===== config.mk =====
export PLATFORM = asap7
export DESIGN_NAME = accumulator_drain_sequencer_flat
export DESIGN_NICKNAME = d
export VERILOG_FILES = /design/src/rtl/accumulator_drain_sequencer_pkg.sv /design/src/rtl/accumulator_drain_sequencer_if.sv /design/src/rtl/accumulator_drain_sequencer_requant.sv /design/src/rtl/accumulator_drain_sequencer.sv /design/src/flat_wrapper.sv
export SDC_FILE = /design/constraint.sdc
export NUM_CORES = 1
export LEC_CHECK = 0
export BUFFER_PORTS_ARGS = -buffer_cell BUFx2_ASAP7_75t_R
export CAP_MARGIN = 20
export CORE_MARGIN = 1.2
export CORE_UTILIZATION = 59
export CORNER = BC
export DETAILED_ROUTE_END_ITERATION = 10
export PLACE_DENSITY = 0.83
export SLEW_MARGIN = 40
export SYNTH_ARGS = -nofsm -noshare
export SYNTH_HDL_FRONTEND = slang
export SYNTH_SLANG_ARGS = --single-unit
export TNS_END_PERCENT = 10

===== constraint.sdc =====
# times in ps, capacitances in fF
create_clock -name clk -period 460 [get_ports clk]
set_input_delay 115 -clock clk [delete_from_list [all_inputs] [get_ports clk]]
set_output_delay 115 -clock clk [all_outputs]
set_load 1 [all_outputs]

===== src/rtl/accumulator_drain_sequencer_pkg.sv =====
// Shared types and helpers for the accumulator drain path.
//   drain_state_e : drain sequencer states
//   SHIFT_WIDTH   : width of the requantisation shift amount
//   run_max()     : largest zero-run value representable in a run field
package accumulator_drain_sequencer_pkg;

    typedef enum logic [2:0] {
        IDLE,
        FETCH,
        CHECK,
        EMIT,
        DONE
    } drain_state_e;

    localparam int unsigned SHIFT_WIDTH = 5;

    function automatic int unsigned run_max(input int unsigned index_width);
        return (32'd1 << index_width) - 32'd1;
    endfunction

endpackage


===== src/rtl/accumulator_drain_sequencer_if.sv =====
// Bus bundle between the drain sequencer, the accumulator banks and OARAM.
//   buf_read_en / buf_bank_read / buf_bank_entry : read request to the banks
//   buf_data_read                                 : signed data, one cycle after the request
//   out_valid / out_ready                         : output word handshake
//   out_value / out_zero_run / out_address        : output word payload
// master = drain sequencer side, slave = banks/OARAM side.
interface accumulator_drain_sequencer_if #(
    parameter int BANK_COUNT  = 32,
    parameter int TILE_SIZE   = 128,
    parameter int ACC_WIDTH   = 24,
    parameter int OUT_WIDTH   = 8,
    parameter int INDEX_WIDTH = 4,
    parameter int ADDR_WIDTH  = 10
);
    localparam int BANK_W  = (BANK_COUNT > 1) ? $clog2(BANK_COUNT) : 1;
    localparam int ENTRY_W = (TILE_SIZE > 1) ? $clog2(TILE_SIZE) : 1;

    logic                   buf_read_en;
    logic [BANK_W-1:0]      buf_bank_read;
    logic [ENTRY_W-1:0]     buf_bank_entry;
    logic [ACC_WIDTH-1:0]   buf_data_read;
    logic                   out_valid;
    logic                   out_ready;
    logic [OUT_WIDTH-1:0]   out_value;
    logic [INDEX_WIDTH-1:0] out_zero_run;
    logic [ADDR_WIDTH-1:0]  out_address;

    modport master (
        output buf_read_en, buf_bank_read, buf_bank_entry,
        input  buf_data_read,
        output out_valid, out_value, out_zero_run, out_address,
        input  out_ready
    );

    modport slave (
        input  buf_read_en, buf_bank_read, buf_bank_entry,
        output buf_data_read,
        input  out_valid, out_value, out_zero_run, out_address,
        output out_ready
    );
endinterface


===== src/rtl/accumulator_drain_sequencer_requant.sv =====
// Combinational requantisation of one accumulator word:
// ReLU, logical right shift, saturate to the unsigned output range.
//   acc_i   : signed accumulator word
//   shift_i : right-shift amount (shifts >= ACC_WIDTH give 0)
//   q_o     : unsigned requantised activation
module accumulator_drain_sequencer_requant
    import accumulator_drain_sequencer_pkg::*;
#(
    parameter int ACC_WIDTH = 24,
    parameter int OUT_WIDTH = 8
) (
    input  logic [ACC_WIDTH-1:0]   acc_i,
    input  logic [SHIFT_WIDTH-1:0] shift_i,
    output logic [OUT_WIDTH-1:0]   q_o
);
    logic [ACC_WIDTH-1:0] mag;
    logic [ACC_WIDTH-1:0] shifted;

    always_comb begin
        mag     = acc_i[ACC_WIDTH-1] ? '0 : acc_i;
        shifted = mag >> shift_i;
        if (|shifted[ACC_WIDTH-1:OUT_WIDTH]) begin
            q_o = '1;
        end else begin
            q_o = shifted[OUT_WIDTH-1:0];
        end
    end
endmodule


===== src/rtl/accumulator_drain_sequencer.sv =====
// Drain engine for the accumulator banks. Walks every bank/entry bank-major,
// requantises each word and zero-run-length encodes the stream to OARAM.
//   clk, reset_n   : clock, asynchronous active-low reset
//   start          : begin a drain (ignored while busy)
//   shift_amt      : requant shift, captured on accepted start
//   bus (master)   : bank read port and output word handshake
//   busy           : drain in progress (includes the done cycle)
//   done           : one-cycle end-of-drain pulse
//   emitted_count  : words emitted by the last drain, held until the next one ends
//
// state | meaning
// IDLE  | waiting for start
// FETCH | read strobe for current bank/entry
// CHECK | read data valid; requantise and run-length decision
// EMIT  | output word valid, waiting for ready
// DONE  | end-of-drain pulse, publish count
module accumulator_drain_sequencer
    import accumulator_drain_sequencer_pkg::*;
#(
    parameter int BANK_COUNT  = 32,
    parameter int TILE_SIZE   = 128,
    parameter int ACC_WIDTH   = 24,
    parameter int OUT_WIDTH   = 8,
    parameter int INDEX_WIDTH = 4,
    parameter int ADDR_WIDTH  = 10
) (
    input  logic                    clk,
    input  logic                    reset_n,
    input  logic                    start,
    input  logic [SHIFT_WIDTH-1:0]  shift_amt,
    accumulator_drain_sequencer_if.master bus,
    output logic                    busy,
    output logic                    done,
    output logic [ADDR_WIDTH-1:0]   emitted_count
);
    localparam int BANK_W  = (BANK_COUNT > 1) ? $clog2(BANK_COUNT) : 1;
    localparam int ENTRY_W = (TILE_SIZE > 1) ? $clog2(TILE_SIZE) : 1;
    localparam logic [BANK_W-1:0]      LAST_BANK  = BANK_W'(BANK_COUNT - 1);
    localparam logic [ENTRY_W-1:0]     LAST_ENTRY = ENTRY_W'(TILE_SIZE - 1);
    localparam logic [INDEX_WIDTH-1:0] RUN_MAX    = INDEX_WIDTH'(run_max(INDEX_WIDTH));

    drain_state_e           state_q;
    logic [BANK_W-1:0]      bank_q,  bank_d;
    logic [ENTRY_W-1:0]     entry_q, entry_d;
    logic [INDEX_WIDTH-1:0] run_q;
    logic [ADDR_WIDTH-1:0]  addr_q;
    logic [ADDR_WIDTH-1:0]  count_q;
    logic [ADDR_WIDTH-1:0]  emitted_q;
    logic [SHIFT_WIDTH-1:0] shift_q;
    logic                   busy_q;
    logic                   done_q;
    logic                   read_en_q;
    logic                   valid_q;
    logic [OUT_WIDTH-1:0]   value_q;
    logic [INDEX_WIDTH-1:0] zrun_q;

    logic [OUT_WIDTH-1:0]   q;
    logic                   is_last;

    accumulator_drain_sequencer_requant #(
        .ACC_WIDTH (ACC_WIDTH),
        .OUT_WIDTH (OUT_WIDTH)
    ) u_requant (
        .acc_i   (bus.buf_data_read),
        .shift_i (shift_q),
        .q_o     (q)
    );

    // Next traversal position: entry-minor, bank-major.
    always_comb begin
        is_last = (bank_q == LAST_BANK) && (entry_q == LAST_ENTRY);
        bank_d  = bank_q;
        entry_d = entry_q + ENTRY_W'(1);
        if (entry_q == LAST_ENTRY) begin
            entry_d = '0;
            bank_d  = bank_q + BANK_W'(1);
        end
    end

    always_ff @(posedge clk or negedge reset_n) begin
        if (!reset_n) begin
            state_q   <= IDLE;
            bank_q    <= '0;
            entry_q   <= '0;
            run_q     <= '0;
            addr_q    <= '0;
            count_q   <= '0;
            emitted_q <= '0;
            shift_q   <= '0;
            busy_q    <= 1'b0;
            done_q    <= 1'b0;
            read_en_q <= 1'b0;
            valid_q   <= 1'b0;
            value_q   <= '0;
            zrun_q    <= '0;
        end else begin
            case (state_q)
                IDLE: begin
                    if (start) begin
                        shift_q   <= shift_amt;
                        run_q     <= '0;
                        addr_q    <= '0;
                        count_q   <= '0;
                        bank_q    <= '0;
                        entry_q   <= '0;
                        busy_q    <= 1'b1;
                        read_en_q <= 1'b1;
                        state_q   <= FETCH;
                    end
                end
                FETCH: begin
                    read_en_q <= 1'b0;
                    state_q   <= CHECK;
                end
                CHECK: begin
                    if ((q == '0) && (run_q != RUN_MAX)) begin
                        run_q <= run_q + INDEX_WIDTH'(1);
                        if (is_last) begin
                            // A trailing zero run is never emitted.
                            emitted_q <= count_q;
                            done_q    <= 1'b1;
                            state_q   <= DONE;
                        end else begin
                            bank_q    <= bank_d;
                            entry_q   <= entry_d;
                            read_en_q <= 1'b1;
                            state_q   <= FETCH;
                        end
                    end else begin
                        // Saturated run emits an explicit zero word carrying RUN_MAX.
                        value_q <= q;
                        zrun_q  <= run_q;
                        run_q   <= '0;
                        valid_q <= 1'b1;
                        state_q <= EMIT;
                    end
                end
                EMIT: begin
                    if (bus.out_ready) begin
                        valid_q <= 1'b0;
                        addr_q  <= addr_q + ADDR_WIDTH'(1);
                        count_q <= count_q + ADDR_WIDTH'(1);
                        if (is_last) begin
                            emitted_q <= count_q + ADDR_WIDTH'(1);
                            done_q    <= 1'b1;
                            state_q   <= DONE;
                        end else begin
                            bank_q    <= bank_d;
                            entry_q   <= entry_d;
                            read_en_q <= 1'b1;
                            state_q   <= FETCH;
                        end
                    end
                end
                DONE: begin
                    done_q  <= 1'b0;
                    busy_q  <= 1'b0;
                    state_q <= IDLE;
                end
                default: begin
                    state_q <= IDLE;
                end
            endcase
        end
    end

    assign bus.buf_read_en    = read_en_q;
    assign bus.buf_bank_read  = bank_q;
    assign bus.buf_bank_entry = entry_q;
    assign bus.out_valid      = valid_q;
    assign bus.out_value      = value_q;
    assign bus.out_zero_run   = zrun_q;
    assign bus.out_address    = addr_q;
    assign busy               = busy_q;
    assign done               = done_q;
    assign emitted_count      = emitted_q;
endmodule


===== src/flat_wrapper.sv =====
// flat-port wrapper written by rule: the top's interface ports become plain ports
module accumulator_drain_sequencer_flat import accumulator_drain_sequencer_pkg::*;
#(
    parameter int BANK_COUNT  = 32,
    parameter int TILE_SIZE   = 128,
    parameter int ACC_WIDTH   = 24,
    parameter int OUT_WIDTH   = 8,
    parameter int INDEX_WIDTH = 4,
    parameter int ADDR_WIDTH  = 10
)
  (clk, reset_n, start, shift_amt, busy, done, emitted_count, bus_buf_read_en, bus_buf_bank_read, bus_buf_bank_entry, bus_buf_data_read, bus_out_valid, bus_out_value, bus_out_zero_run, bus_out_address, bus_out_ready);
  accumulator_drain_sequencer_if #(.BANK_COUNT(BANK_COUNT), .TILE_SIZE(TILE_SIZE), .ACC_WIDTH(ACC_WIDTH), .OUT_WIDTH(OUT_WIDTH), .INDEX_WIDTH(INDEX_WIDTH), .ADDR_WIDTH(ADDR_WIDTH)) bus_i ();
  input  logic clk;
  input  logic reset_n;
  input  logic start;
  input  logic [SHIFT_WIDTH-1:0] shift_amt;
  output logic busy;
  output logic done;
  output logic [ADDR_WIDTH-1:0] emitted_count;
  output wire logic [$bits(bus_i.buf_read_en)-1:0] bus_buf_read_en;
  output wire logic [$bits(bus_i.buf_bank_read)-1:0] bus_buf_bank_read;
  output wire logic [$bits(bus_i.buf_bank_entry)-1:0] bus_buf_bank_entry;
  input wire logic [$bits(bus_i.buf_data_read)-1:0] bus_buf_data_read;
  output wire logic [$bits(bus_i.out_valid)-1:0] bus_out_valid;
  output wire logic [$bits(bus_i.out_value)-1:0] bus_out_value;
  output wire logic [$bits(bus_i.out_zero_run)-1:0] bus_out_zero_run;
  output wire logic [$bits(bus_i.out_address)-1:0] bus_out_address;
  input wire logic [$bits(bus_i.out_ready)-1:0] bus_out_ready;
  assign bus_buf_read_en = bus_i.buf_read_en;
  assign bus_buf_bank_read = bus_i.buf_bank_read;
  assign bus_buf_bank_entry = bus_i.buf_bank_entry;
  assign bus_i.buf_data_read = bus_buf_data_read;
  assign bus_out_valid = bus_i.out_valid;
  assign bus_out_value = bus_i.out_value;
  assign bus_out_zero_run = bus_i.out_zero_run;
  assign bus_out_address = bus_i.out_address;
  assign bus_i.out_ready = bus_out_ready;
  accumulator_drain_sequencer #(.BANK_COUNT(BANK_COUNT), .TILE_SIZE(TILE_SIZE), .ACC_WIDTH(ACC_WIDTH), .OUT_WIDTH(OUT_WIDTH), .INDEX_WIDTH(INDEX_WIDTH), .ADDR_WIDTH(ADDR_WIDTH)) u_core (.clk(clk), .reset_n(reset_n), .start(start), .shift_amt(shift_amt), .bus(bus_i), .busy(busy), .done(done), .emitted_count(emitted_count));
endmodule

### Word-level counts from Yosys, hierarchy flattened

Cells that the tools add are included.

* register bits after elaboration: 70
* input bits: 33
* output and inout bits: 48
* word-level logic and storage cells: 102

* add/subtract/negate cells: 5
* equality and inequality tests: 13
* shifts and indexed selects: 1
* multiplexer cells: 45
* bitwise logic cells: 1
* reduce and logical (&&, ||, !) cells: 23

Operator list (count)
* two-way mux 10 bit: 7
* one-hot mux 10 bit (2 select lines): 3
* two-way mux 7 bit: 5
* two-way mux 5 bit: 5
* right shift 24 x 5 -> 24 bit: 1
* two-way mux 23 bit: 1
* one-hot mux 7 bit (3 select lines): 1
* adder 10 x 1 -> 10 bit, second input constant: 2
* OR reduction 16 bit: 1
* one-hot mux 5 bit (3 select lines): 1
* two-way mux 3 bit: 4
* one-hot mux 3 bit (4 select lines): 1
* AND reduction 2 bit: 5
* two-way mux 1 bit: 9
* AND reduction 3 bit: 3
* logical NOT 8 bit: 1
* two-way mux 4 bit: 2
* two-way mux 8 bit: 1
* one-hot mux 4 bit (2 select lines): 1
* AND reduction 4 bit: 2
* nonzero test 2 bit: 4
* adder 7 x 1 -> 7 bit, second input constant: 1
* equality test 7 bit, second input constant: 1
* equality test 3 x 2 -> 1 bit, second input constant: 2
* other kinds (17): 24

### Longest topological paths before layout

Gate-level depths: netlist of the first run.

* depth in word-level cells: 8
* mapped depth: 14
* depth with buffers taken out: 11

### Modules after synthesis

Synthesis of the first run repeated with hierarchy kept, for this count alone.

* cells, all modules: 598
* area, all modules: 76.283 µm²

By module, submodules not included
* accumulator_drain_sequencer: instances 1, cells each 404, area an instance 57.110 µm²
* accumulator_drain_sequencer_requant: instances 1, cells each 194, area an instance 19.173 µm²

### Least setup slack after synthesis of the first run

OpenSTA, ideal clock, no wires.

* path kind: input port to flip-flop
* start: in bus_buf_data_read[23]
* end: reg u_core.entry_q[4] (netlist: u_core.bus.buf_bank_entry[4])
* arrival: 409.7 ps
* data required time: 444.6 ps
* slack: 34.9 ps
* cell stages on the path: 14
* cells stage by stage: INVx1 AND2x2 BUFx2 AO22x1 AO21x1 OR4x1 OA211x2 OR3x1 OR5x2 AO21x1 BUFx6f BUFx12f OR4x1 OAI21x1

* word-level cells in the longest chain between the ends: 8

RTL lines
* from (decl): line flat_wrapper.sv:23 `input wire logic [$bits(bus_i.buf_data_read)-1:0] bus_buf_data_read;`
* two-way mux 23 bit (*): line accumulator_drain_sequencer_requant.sv:20 `mag = acc_i[ACC_WIDTH-1] ? '0 : acc_i;`
* right shift 24 x 5 -> 24 bit (*): line accumulator_drain_sequencer_requant.sv:21 `shifted = mag >> shift_i;`
* OR reduction 16 bit: line accumulator_drain_sequencer_requant.sv:22 `if (|shifted[ACC_WIDTH-1:OUT_WIDTH]) begin`
* two-way mux 8 bit (*): line accumulator_drain_sequencer_requant.sv:22
* logical NOT 8 bit (*): line accumulator_drain_sequencer.sv:116 `if ((q == '0) && (run_q != RUN_MAX)) begin`
* logical AND 1 bit (*): line accumulator_drain_sequencer.sv:116
* inequality test 2 x 1 -> 1 bit (no line) (*)
* AND reduction 4 bit (no line) (*)
* to (signal assigned): line accumulator_drain_sequencer.sv:125 `entry_q <= entry_d;`
* to (signal assigned): line accumulator_drain_sequencer.sv:149 `entry_q <= entry_d;`
* to (decl): line accumulator_drain_sequencer.sv:44 `logic [ENTRY_W-1:0] entry_q, entry_d;`

Mark *: on every way between the ends. The rest lies on a longest branch, timed or not.
A chain may end at the register's enable or synchronous reset.

### Worst setup path in the final report of the first run

* start: reg u_core.shift_q[0]
* end: reg u_core.entry_q[1] (netlist: u_core.bus.buf_bank_entry[1])

* word-level cells in the longest chain between the ends: 7

RTL lines
* from (decl): line accumulator_drain_sequencer.sv:49 `logic [SHIFT_WIDTH-1:0] shift_q;`
* from (signal assigned): line accumulator_drain_sequencer.sv:100 `shift_q <= shift_amt;`
* right shift 24 x 5 -> 24 bit (*): line accumulator_drain_sequencer_requant.sv:21
* OR reduction 16 bit: line accumulator_drain_sequencer_requant.sv:22
* two-way mux 8 bit (*): line accumulator_drain_sequencer_requant.sv:22
* logical NOT 8 bit (*): line accumulator_drain_sequencer.sv:116
* logical AND 1 bit (*): line accumulator_drain_sequencer.sv:116
* inequality test 2 x 1 -> 1 bit (no line) (*)
* AND reduction 4 bit (no line) (*)

Marked as above.

==> results.py, run 1 <==
metrics = {
    "clock_tree": {
        "cts-resized-gates": 0,
        "clkTransAtPathRegs_ps": 18,
        "cts_tree": "done",
        "cts-root-buf": "BUFx4",
        "htree_levels": 3,
        "clk_path_buf_depth": 2,
        "cts_hold_buf": 0,
        "post_cts.repair.setup_buffers": 0,
        "clock_sinks": 70,
        "numCtsBuffers": 9,
        "clk_latency_ps": 48,
    },
    "sta": {
        "hold_violations": 0,
        "max_freq_mhz": 2390,
        "setup_tns_ps": 0,
        "fin_crit_ps": 418,
        "finalSetupViolations": 0,
        "maxSlewHeadroom_pct": 49.5,
        "maxSlewViolCount": 0,
        "tightest_slew_ps": 162,
        "skew_ps": 4.09,
        "fin_crit_sh_pct": 90.9,
        "rsz0062_at_grt": "false",
    },
    "synthesis": {
        "yosysTopAreaCellShare_pct": 36.3,
        "synthTopCellsByCount": "74 x AO21x1, 70 x DFFASRHQNx1, 65 x INVx1, 57 x AND2x2, 33 x OA21x2",
        "synth_area_um2": 73.2,
        "synth_flop_cell": "DFFASRHQNx1",
        "ys.warnings.count": 1,
        "yosysSeqAreaShare_pct": 36.3,
        "netlist_instances": 573,
        "synthTopCellsByArea": "DFFASRHQNx1 36%, AO21x1 8.8%, AND2x2 6.8%",
        "synth_most_common_cell": "AO21x1",
        "syn_avg_cell_area_um2": 0.128,
        "synth_top_area_cell": "DFFASRHQNx1",
        "synth_seq_cells": 70,
        "synth_cell_type_count": 39,
        "async_flop_share_pct": 100,
    },
    "cells_and_area": {
        "layout-drive-gt1-share_pct": 33.6,
        "diodes": 0,
        "regArea_um2": 26.5,
        "fin_cells": 800,
        "multi_input_area_um2": 40.5,
        "nFillCells": 632,
        "fin_nets": 748,
        "syn_to_final_growth_pct": 15.9,
    },
    "critical_path": {
        "arrival_ps": 452,
        "critical_path_class": "flop to flop",
        "r2r_slack_ps": 42,
        "crit_path_start": "u_core.shift_q[0]",
        "r2r-end": "u_core.bus.buf_bank_entry[1]",
        "worstPathRequired_ps": 494,
        "worstRegToRegCells": 14,
        "crit_end": "u_core.bus.buf_bank_entry[1]",
        "cp-start-kind": "flop",
        "end_kind": "flop",
        "path_max_fanout": 17,
        "r2r_start": "u_core.shift_q[0]",
    },
    "place": {
        "dp.cells": 784,
        "dp_hpwl_um": 1130,
        "port_buffers": 80,
        "gp_congestion": 0.562,
    },
    "floorplan": {
        "dieArea_um2": 183,
        "die_width_um": 13.5,
        "ioPinCount": 81,
        "fp.dieH_um": 13.5,
        "row_count": 40,
        "start_util_pct": 61.2,
        "core-area_um2": 120,
    },
    "route": {
        "m4WireLength_um": 140,
        "wl_per_cell_um": 1.81,
        "drt_iter0_drc": 175,
        "route.detailed.drc": 0,
        "m3_length_um": 791,
        "num_vias": 5662,
        "via_per_inst": 7.08,
        "firstDrtPassIters": 4,
        "wirelength_um": 1450,
        "antenna_left": 0,
        "wl_m2_um": 468,
    },
    "global_routing": {
        "grt_first_pass_wirelength_um": 2360,
        "grt_pass1_vias": 5208,
        "grt_max_degree": 71,
        "grt_usage_pct": 9.56,
        "grt.overflow.total": 0,
    },
    "flow_run": {
        "cap_violations": 0,
    },
    "power": {
        "leakagePower_nw": 44.9,
        "ir_worst_vdd_v": 0.00841,
        "powerDensity_nw_per_um2": 16300,
    },
    "hold_path": {
        "min_path_cells": 1,
        "hold_class": "flop to flop",
    },
    "run_status": {
        "outcome": "finished, final reports clean",
    },
}
-- how the worst min path moves through the flow --
stage	startpoint	to	slack [ps]
after floorplan	u_core.bus.buf_read_en	u_core.bus.buf_read_en	37
after CTS	u_core.bus.buf_read_en	u_core.bus.buf_read_en	39
after global routing	u_core.bus.buf_read_en	u_core.bus.buf_read_en	41
after global placement	u_core.bus.buf_read_en	u_core.bus.buf_read_en	39
after detailed placement	u_core.bus.buf_read_en	u_core.bus.buf_read_en	39
final	u_core.bus.buf_read_en	u_core.bus.buf_read_en	39
-- metal layers --
layer  vias to the layer above  part of all wire [%]  GRT usage (%)
M1                        2213                     -              -
M2                        3043                    32           19.8
M3                         353                    55           21.2
M4                          51                   9.7           2.67
M5                           2                   3.0           2.77
M6                           0                  0.21              0
M7                           -                     0              0
-- registers in the layout, indices dropped and copies added (netlist names) --
signal / count
u_core.run_q: 4
u_core.shift_q: 5
u_core.state_q: 3
u_core.count_q: 10
u_core.bus.buf_bank_read: 5
u_core.bus.buf_bank_entry: 7
u_core.bus.out_zero_run: 4
u_core.bus.buf_read_en: 1
u_core.bus.out_value: 8
u_core.done: 1
u_core.busy: 1
u_core.bus.out_valid: 1
u_core.emitted_count: 10
u_core.bus.out_address: 10
-- cell usage in the layout (no fill, tap or decap), types with 25 or more instances in the layout --
cell type,count
BUFx2,80
AO21x1,74
DFFASRHQNx1,70
TIEHIx1,70
INVx1,65
AND2x2,57
OA21x2,33
OR3x1,32
AND3x1,30
OAI21x1,25
-- through the flow --
| stage | setup WS [ps] | utilization, % | hold slack, ps | cell area [um^2] | total power, mW |
|---|---|---|---|---|---|
| after global routing | 31.6 | 71.0 | 40.6 | 84.8 | 1.43 |
| after floorplan | 34.9 | - | 36.9 | 76.2 | 1.12 |
| after detailed placement | 10.6 | 69.5 | 39.0 | 83.0 | 1.22 |
| after CTS | 46.8 | 71.0 | 39.1 | 84.8 | 1.39 |
| final | 42.0 | 71.0 | 39.0 | 84.8 | 1.39 |
| after global placement | 17.2 | 69.4 | 39.2 | 83.0 | 1.21 |
-- power by group --
group / switching, mW / total (mW) / internal (mW)
clock network: 0.0861 / 0.170 / 0.0838
registers: 0.0885 / 0.373 / 0.284
logic: 0.426 / 0.844 / 0.418
total: 0.600 / 1.39 / 0.786
-- kinds of logic (layout without fill, tap and decap cells) --
group                     after synthesis  in the layout  synth area share (%)
buffers and inverters                 104            182                  8.33
and+or+nand+nor                       190            190                  23.6
other                                   1             70                0.0598
xor gates and xnor gates               10             10                  2.19
AOI/OAI and AO/OA                     198            198                  29.5
DFF                                    70             70                  36.3
-- final cells by class --
type                       count  share of cell area (%)
timing repair buffer          99                    8.99
tap                           80                    2.75
clock inverter                 4                   0.395
tie                           70                    3.61
multi-input combinational    398                    47.7
clock buffer                  12                    1.72
sequential                    70                    31.3
inverter                      67                    3.51
-- critical path, stage by stage, from the launching register on --
cell	delay [ps]
DFFASRHQNx1	66
BUFx3	32
AND2x2	20
AO21x1	22
AO221x1	29
AND2x2	18
OR5x1	36
OA211x2	25
OR3x1	23
OR5x2	38
BUFx6f	19
NAND2x1	18
BUFx6f	21
AO32x1	20
AO21x1	13
(Power assumes the default switching activity.)
==> run 2, diff against run 1 <==
--- a/config.mk
+++ b/config.mk
@@ -7,6 +7,7 @@
 export LEC_CHECK = 0
 export BUFFER_PORTS_ARGS = -buffer_cell BUFx2_ASAP7_75t_R
 export CAP_MARGIN = 20
+export CORE_ASPECT_RATIO = 2
 export CORE_MARGIN = 1.2
 export CORE_UTILIZATION = 59
 export CORNER = BC
==> run 2 against run 1 <==
Net effect: register-to-register slack is essentially flat; sequential share of layout area shrank 0.45 points; first-iteration DRC count is 27% lower; wire length is 6.6% higher; maximum frequency about the same; sequential cell count unchanged; cell area up 1.4%; count of clock-buffer cells in the layout fell by 1; combinational power is 2.6% higher; clock skew is 0.16 ps higher; critical path type unchanged; largest power group unchanged.
==> results.py, run 2 (synthesis results as in run 1) <==
metrics = {
    "critical_path": {
        "worstRegToRegCells": 12,
        "r2r_start": "u_core.shift_q[2]",
        "cp-start-kind": "flop",
        "r2r-end": "u_core.bus.buf_bank_entry[1]",
        "critical_path_class": "flop to flop",
        "worstPathRequired_ps": 494,
        "cpMostUsedCell": "BUFx3",
        "path_cells": "NOR2x1 -> AO22x1 -> OA21x2 -> OR5x1 -> OA211x2 -> OR3x1 -> OR5x2 -> BUFx3 -> NAND2x1 -> BUFx3 -> AO32x1 -> AO21x1",
        "end_kind": "flop",
        "path_max_fanout": 15,
        "r2r_slack_ps": 42,
        "cpPeakStageDelay_ps": 81,
        "slowest_stage": "DFFASRHQNx1",
        "arrival_ps": 452,
    },
    "power": {
        "ir_worst_vdd_v": 0.00366,
        "switchingPower_mw": 0.621,
        "pwr-share-comb_pct": 61.7,
        "leakagePower_nw": 44.8,
        "swShare_pct": 44.2,
        "power_frac_seq_pct": 25.9,
        "pwr-share-clk_pct": 12.5,
        "intPower_mw": 0.784,
        "powerDensity_nw_per_um2": 16300,
    },
    "global_routing": {
        "grt.overflow.total": 0,
        "grt_use_m4_pct": 2.35,
        "busiest_layer": "M3",
        "gr-usage-m3_pct": 25.7,
        "grt_pass1_vias": 5524,
        "grt_use_m2_pct": 17.0,
        "grt_max_degree": 71,
        "grt_first_pass_wirelength_um": 2530,
        "grt_usage_pct": 10.1,
    },
    "sta": {
        "hold_violations": 0,
        "fin_crit_ps": 418,
        "max_freq_mhz": 2390,
        "rsz0062_at_grt": "false",
        "fin_crit_sh_pct": 90.9,
        "maxSlewHeadroom_pct": 69.1,
        "finalSetupViolations": 0,
        "skew_ps": 4.26,
        "tightest_slew_ps": 98.7,
        "maxSlewViolCount": 0,
    },
    "cells_and_area": {
        "design_area_um2": 86.1,
        "layout-drive-gt1-share_pct": 33.3,
        "final_common_cell": "BUFx2",
        "syn_to_final_growth_pct": 17.6,
        "fin_nets": 745,
        "final_cell_mix": "79 x BUFx2, 74 x AO21x1, 70 x DFFASRHQNx1, 70 x TIEHIx1, 65 x INVx1",
        "nFillCells": 648,
        "postLayoutCoreUtil_pct": 71.4,
        "diodes": 0,
    },
    "floorplan": {
        "dieArea_um2": 186,
        "core-area_um2": 121,
        "fp.dieH_um": 18.1,
        "ioPinCount": 81,
        "die_width_um": 10.3,
        "start_util_pct": 60.7,
        "row_count": 57,
    },
    "route": {
        "num_vias": 5760,
        "wirelength_um": 1540,
        "wl_per_cell_um": 1.86,
        "route.detailed.drc": 0,
        "m4WireLength_um": 113,
        "via_per_inst": 6.93,
        "drt_iter0_drc": 127,
        "antenna_left": 0,
        "firstDrtPassIters": 4,
        "wl_m2_um": 439,
        "m3_length_um": 937,
    },
    "hold_path": {
        "hp-start": "u_core.bus.buf_read_en",
        "hold_class": "flop to flop",
        "min_path_cells": 1,
        "holdPathEnd": "u_core.bus.buf_read_en",
    },
    "clock_tree": {
        "numCtsBuffers": 9,
        "cts_hold_buf": 0,
        "cts-resized-gates": 0,
        "cts-root-buf": "BUFx4",
        "clk_latency_ps": 48,
        "clk_path_buf_depth": 2,
        "cts_tree": "done",
        "htree_levels": 3,
        "clkTransAtPathRegs_ps": 20,
        "clock_sinks": 70,
        "post_cts.repair.setup_buffers": 0,
    },
    "place": {
        "place_area_um2": 83.7,
        "dp_hpwl_um": 1230,
        "port_buffers": 80,
        "gp_congestion": 0.570,
    },
    "flow_run": {
        "cap_violations": 0,
    },
    "run_status": {
        "outcome": "finished, final reports clean",
    },
}
==> run 2: changes by cell type in the layout (fill, tap and decap cells not counted), sizes merged <==
cell / previous run / this run
CKINVDC: 0 / 1
BUF: 111 / 107
==> run 2: critical path, delay by kind of cell, from the launching register on <==
| family | cells | cell delay (ps) |
|---|---|---|
| AOI/OAI and AO/OA | 5 | 112 |
| and+or+nand+nor | 5 | 154 |
| DFF | 1 | 81 |
| buffers and inverters | 2 | 47 |
==> run 2: routing by layer <==
| metal | up-vias | part of all wire, % |
|---|---|---|
| M1 | 2207 | - |
| M2 | 3141 | 28 |
| M3 | 359 | 61 |
| M4 | 53 | 7.3 |
| M5 | 0 | 3.3 |
| M6 | 0 | 0 |
| M7 | - | 0 |
==> run 2: metrics by stage <==
| step | cells | hold WS, ps | setup TNS [ps] | setup WS [ps] | power [mW] |
|---|---|---|---|---|---|
| 3_3_place_gp | 814 | 38.3 | 0 | 2.54 | 1.21 |
| 3_5_place_dp | 814 | 39.0 | -2.55 | -2.55 | 1.23 |
| 5_1_grt | 831 | 39.9 | 0 | 34.7 | 1.45 |
| 2_1_floorplan | 642 | 36.9 | 0 | 34.9 | 1.12 |
| 6_report | 831 | 38.8 | 0 | 42.0 | 1.41 |
| 4_1_cts | 830 | 39.1 | 0 | 45.5 | 1.40 |
==> run 2: power by group through the flow <==
stage                     Clock [mW]  Combinational (mW)  Sequential (mW)
after floorplan                    0               0.771            0.345
after global placement             0               0.848            0.366
after detailed placement           0               0.858            0.368
after CTS                      0.175               0.860            0.363
after global routing           0.182               0.899            0.367
final                          0.175               0.866            0.363
==> run 2: worst max path at each step <==
| stage | from | to | slack, ps | cells past startpoint |
|---|---|---|---|---|
| final | u_core.shift_q[2] | u_core.bus.buf_bank_entry[1] | 42 | 12 |
| after global routing | u_core.shift_q[2] | u_core.bus.buf_bank_entry[1] | 35 | 12 |
| after CTS | bus_buf_data_read[23] | u_core.bus.buf_bank_entry[1] | 45 | 14 |
| after detailed placement | bus_buf_data_read[23] | u_core.bus.buf_bank_entry[1] | -3 | 14 |
| after global placement | bus_buf_data_read[23] | u_core.bus.buf_bank_entry[1] | 3 | 14 |
| after floorplan | bus_buf_data_read[23] | u_core.bus.buf_bank_entry[4] | 35 | 14 |
==> run 2: area by class of cell <==
type                    count  area, um^2  area share, %
clock buffers              11        1.39           1.61
clock inverters             5       0.671          0.779
inverters                  67        2.97           3.46
well taps                 114        3.32           3.86
tie cells                  70        3.06           3.56
flip-flops and latches     70        26.5           30.8
multi-input cells         398        40.5           47.1
repair buffers             96        7.60           8.83
==> run 3, diff against run 2 <==
--- a/config.mk
+++ b/config.mk
@@ -5,11 +5,12 @@
 export SDC_FILE = /design/constraint.sdc
 export NUM_CORES = 1
 export LEC_CHECK = 0
+export ABC_AREA = 1
 export BUFFER_PORTS_ARGS = -buffer_cell BUFx2_ASAP7_75t_R
 export CAP_MARGIN = 20
 export CORE_ASPECT_RATIO = 2
 export CORE_MARGIN = 1.2
-export CORE_UTILIZATION = 59
+export CORE_UTILIZATION = 60
 export CORNER = BC
 export DETAILED_ROUTE_END_ITERATION = 10
 export PLACE_DENSITY = 0.83
==> constraint.sdc (replaced) <==
# times in ps, capacitances in fF
create_clock -name clk -period 446 [get_ports clk]
set_input_delay 111.5 -clock clk [delete_from_list [all_inputs] [get_ports clk]]
set_output_delay 111.5 -clock clk [all_outputs]
set_load 1 [all_outputs]
==> run 3 against run 2 <==
Net effect: sequential share of layout area fell by 3.3 points; first-iteration DRC count decreased by 35%; cell area is 12% higher; combinational power increased by 32%; via count rose by 9.0%; hold slack lost 0.29 ps; global-route usage up 0.58 points; non-clock buffer count is 2 lower; synthesized area up 15%; die area up 10%; synthesized cell count is 20% higher; cell count up 15%; critical path type is now input port to flop; critical endpoint is now u_core.bus.buf_bank_read[3].
==> results.py, run 3 <==
metrics = {
    "run_status": {
        "outcome": "finished, final reports clean",
    },
    "power": {
        "power_frac_seq_pct": 19.5,
        "swShare_pct": 53.0,
        "leakagePower_nw": 49.7,
        "pwr-share-clk_pct": 11.1,
        "pwr-share-comb_pct": 69.4,
        "power_mw": 1.64,
        "intPower_mw": 0.770,
        "powerDensity_nw_per_um2": 17000,
        "switchingPower_mw": 0.867,
        "ir_worst_vdd_v": 0.00423,
    },
    "place": {
        "port_buffers": 80,
        "place_area_um2": 93.7,
        "gp_congestion": 0.663,
        "dp.cells": 940,
        "place_ws_ps": -1.93,
        "dp_hpwl_um": 1460,
    },
    "route": {
        "firstDrtPassIters": 4,
        "route.detailed.drc": 0,
        "drt_iter0_drc": 82,
        "antenna_left": 0,
        "wirelength_um": 1780,
        "num_vias": 6277,
        "wl_per_cell_um": 1.85,
        "via_per_inst": 6.55,
    },
    "synthesis": {
        "netlist_instances": 690,
        "synth_most_common_cell": "INVx1",
        "synthTopCellsByArea": "DFFASRHQNx1 32%, OAI21x1 13%, NOR2x1 6.9%",
        "synth_cell_type_count": 32,
        "synth_area_um2": 83.8,
        "synth_flop_cell": "DFFASRHQNx1",
        "syn_avg_cell_area_um2": 0.122,
        "ys.warnings.count": 1,
        "yosysSeqAreaShare_pct": 31.7,
        "yosysTopAreaCellShare_pct": 31.7,
        "async_flop_share_pct": 100,
        "synthTopCellsByCount": "113 x INVx1, 90 x OAI21x1, 70 x DFFASRHQNx1, 66 x NOR2x1, 63 x AO21x1",
        "synth_top_area_cell": "DFFASRHQNx1",
        "synth_seq_cells": 70,
    },
    "hold_path": {
        "holdPathEnd": "u_core.bus.buf_read_en",
        "hold_class": "flop to flop",
        "hp-start": "u_core.bus.buf_read_en",
        "min_path_cells": 1,
    },
    "sta": {
        "tightest_slew_ps": 98.3,
        "finalSetupViolations": 0,
        "max_freq_mhz": 2440,
        "rsz0062_at_grt": "false",
        "layout_setup_ws_ps": 37.0,
        "maxSlewViolCount": 0,
        "maxSlewHeadroom_pct": 69.3,
        "fin_crit_ps": 409,
        "fin_crit_sh_pct": 91.7,
        "setup_tns_ps": 0,
        "hold_violations": 0,
        "skew_ps": 2.88,
    },
    "critical_path": {
        "cpPeakStageDelay_ps": 37,
        "path_max_fanout": 25,
        "critical_path_class": "input port to flop",
        "end_kind": "flop",
        "worstPathRequired_ps": 487,
        "cp-start-kind": "input port",
        "slowest_stage": "NOR3x2",
        "cpMostUsedCell": "AOI21x1",
        "r2r_start": "u_core.shift_q[0]",
        "worstRegToRegCells": 16,
        "arrival_ps": 450,
        "path_cells": "BUFx2 -> BUFx6f -> OAI21x1 -> AOI21x1 -> AOI21x1 -> NAND2x1 -> NOR2x1 -> NOR3x1 -> NAND2x1 -> INVx2 -> AOI21x1 -> NOR2x2 -> NAND2x2 -> INVx2 -> AOI21x1 -> BUFx3 -> NOR3x2 -> NAND3x1 -> NAND2x1",
        "r2r_slack_ps": 49,
        "r2r-end": "u_core.bus.buf_bank_read[3]",
        "cp_num_buf_inv": 5,
        "cpLargestDelayFamily": "simple AND/OR/NAND/NOR gates",
    },
    "global_routing": {
        "busiest_layer": "M3",
        "grt_pass1_vias": 6150,
        "grt_use_m4_pct": 2.05,
        "grt_first_pass_wirelength_um": 2820,
        "grt_max_degree": 71,
        "grt_use_m2_pct": 17.9,
        "grt_usage_pct": 10.6,
        "grt.overflow.total": 0,
        "gr-usage-m3_pct": 26.9,
    },
    "flow_run": {
        "cap_violations": 0,
    },
    "cells_and_area": {
        "fin_cells": 958,
        "syn_to_final_growth_pct": 14.7,
        "design_area_um2": 96.2,
        "fin_nets": 864,
        "final_common_cell": "INVx1",
        "layout-drive-gt1-share_pct": 24.5,
        "final_cell_mix": "113 x INVx1, 90 x OAI21x1, 79 x BUFx2",
        "diodes": 0,
    },
    "clock_tree": {
        "clk_latency_ps": 47,
        "clkTransAtPathRegs_ps": 18,
        "cts_tree": "done",
        "cts-root-buf": "BUFx4",
        "htree_levels": 3,
        "cts_hold_buf": 0,
        "numCtsBuffers": 9,
        "clk_path_buf_depth": 2,
        "clock_sinks": 70,
        "cts-resized-gates": 0,
        "post_cts.repair.setup_buffers": 0,
    },
    "floorplan": {
        "core-area_um2": 137,
        "ioPinCount": 81,
        "die_width_um": 10.8,
        "fp.dieH_um": 19.1,
        "start_util_pct": 61.2,
        "row_count": 61,
        "dieArea_um2": 206,
    },
}
run 3: changes by cell type after synthesis, moves of 31 or more:
cell     delta
NAND2x1    +41
NOR2x1     +51
OR3x1      -31
INVx1      +48
OAI21x1    +65
AOI21x1    +31
run 3: layer usage:
metal  share of wire, %  wire length [um]  vias to the layer above
M7                    0                 0                        -
M6                    0                 0                        0
M5                  4.7                83                        0
M4                  6.2               111                       71
M3                   61              1090                      320
M2                   28               494                     3447
M1                    -                 -                     2439
run 3: worst max-delay path by stage:
| stage | slack (ps) | startpoint | depth (start not counted) | end |
|---|---|---|---|---|
| 2_1_floorplan | 40 | bus_buf_data_read[23] | 19 | u_core.emitted_count[0] |
| 3_3_place_gp | 5 | bus_buf_data_read[23] | 19 | u_core.bus.buf_bank_entry[1] |
| 3_5_place_dp | -2 | bus_buf_data_read[23] | 19 | u_core.bus.buf_bank_read[3] |
| 4_1_cts | 44 | bus_buf_data_read[23] | 19 | u_core.bus.buf_bank_entry[0] |
| 5_1_grt | 29 | bus_buf_data_read[23] | 19 | u_core.bus.buf_bank_entry[0] |
| 6_report | 37 | bus_buf_data_read[23] | 19 | u_core.bus.buf_bank_read[3] |
run 3: metrics by stage:
step | hold WS (ps) | util, %
after detailed placement | 38.6 | 68.4
after floorplan | 36.8 | -
after global routing | 39.4 | 70.2
final | 38.5 | 70.2
after global placement | 38.1 | 68.4
after CTS | 38.7 | 69.8
run 3: power by group through the flow:
stage	logic [mW]	clock network, mW	registers [mW]
global placement	1.11	0	0.322
global route	1.18	0.189	0.321
detailed placement	1.12	0	0.323
floorplan	1.03	0	0.304
CTS	1.13	0.182	0.318
finish	1.14	0.182	0.318
run 3: area by class of cell:
class                      instances  area (um^2)
clock inverter                     4        0.321
multi-input combinational        467         48.2
tap                              122         3.56
fill                             776         40.8
tie                               70         3.06
timing repair buffer              94         7.65
sequential                        70         26.5
clock buffer                      12         1.56
inverter                         119         5.35
run 3: cells by family after synthesis:
kind of cell | count (synthesis) | synth area share (%)
other cells | 1 | 0.0522
simple gates | 221 | 25.8
flops | 70 | 31.7
compound gates | 244 | 31.2
xor+xnor | 2 | 0.383
buf+inv | 152 | 10.9
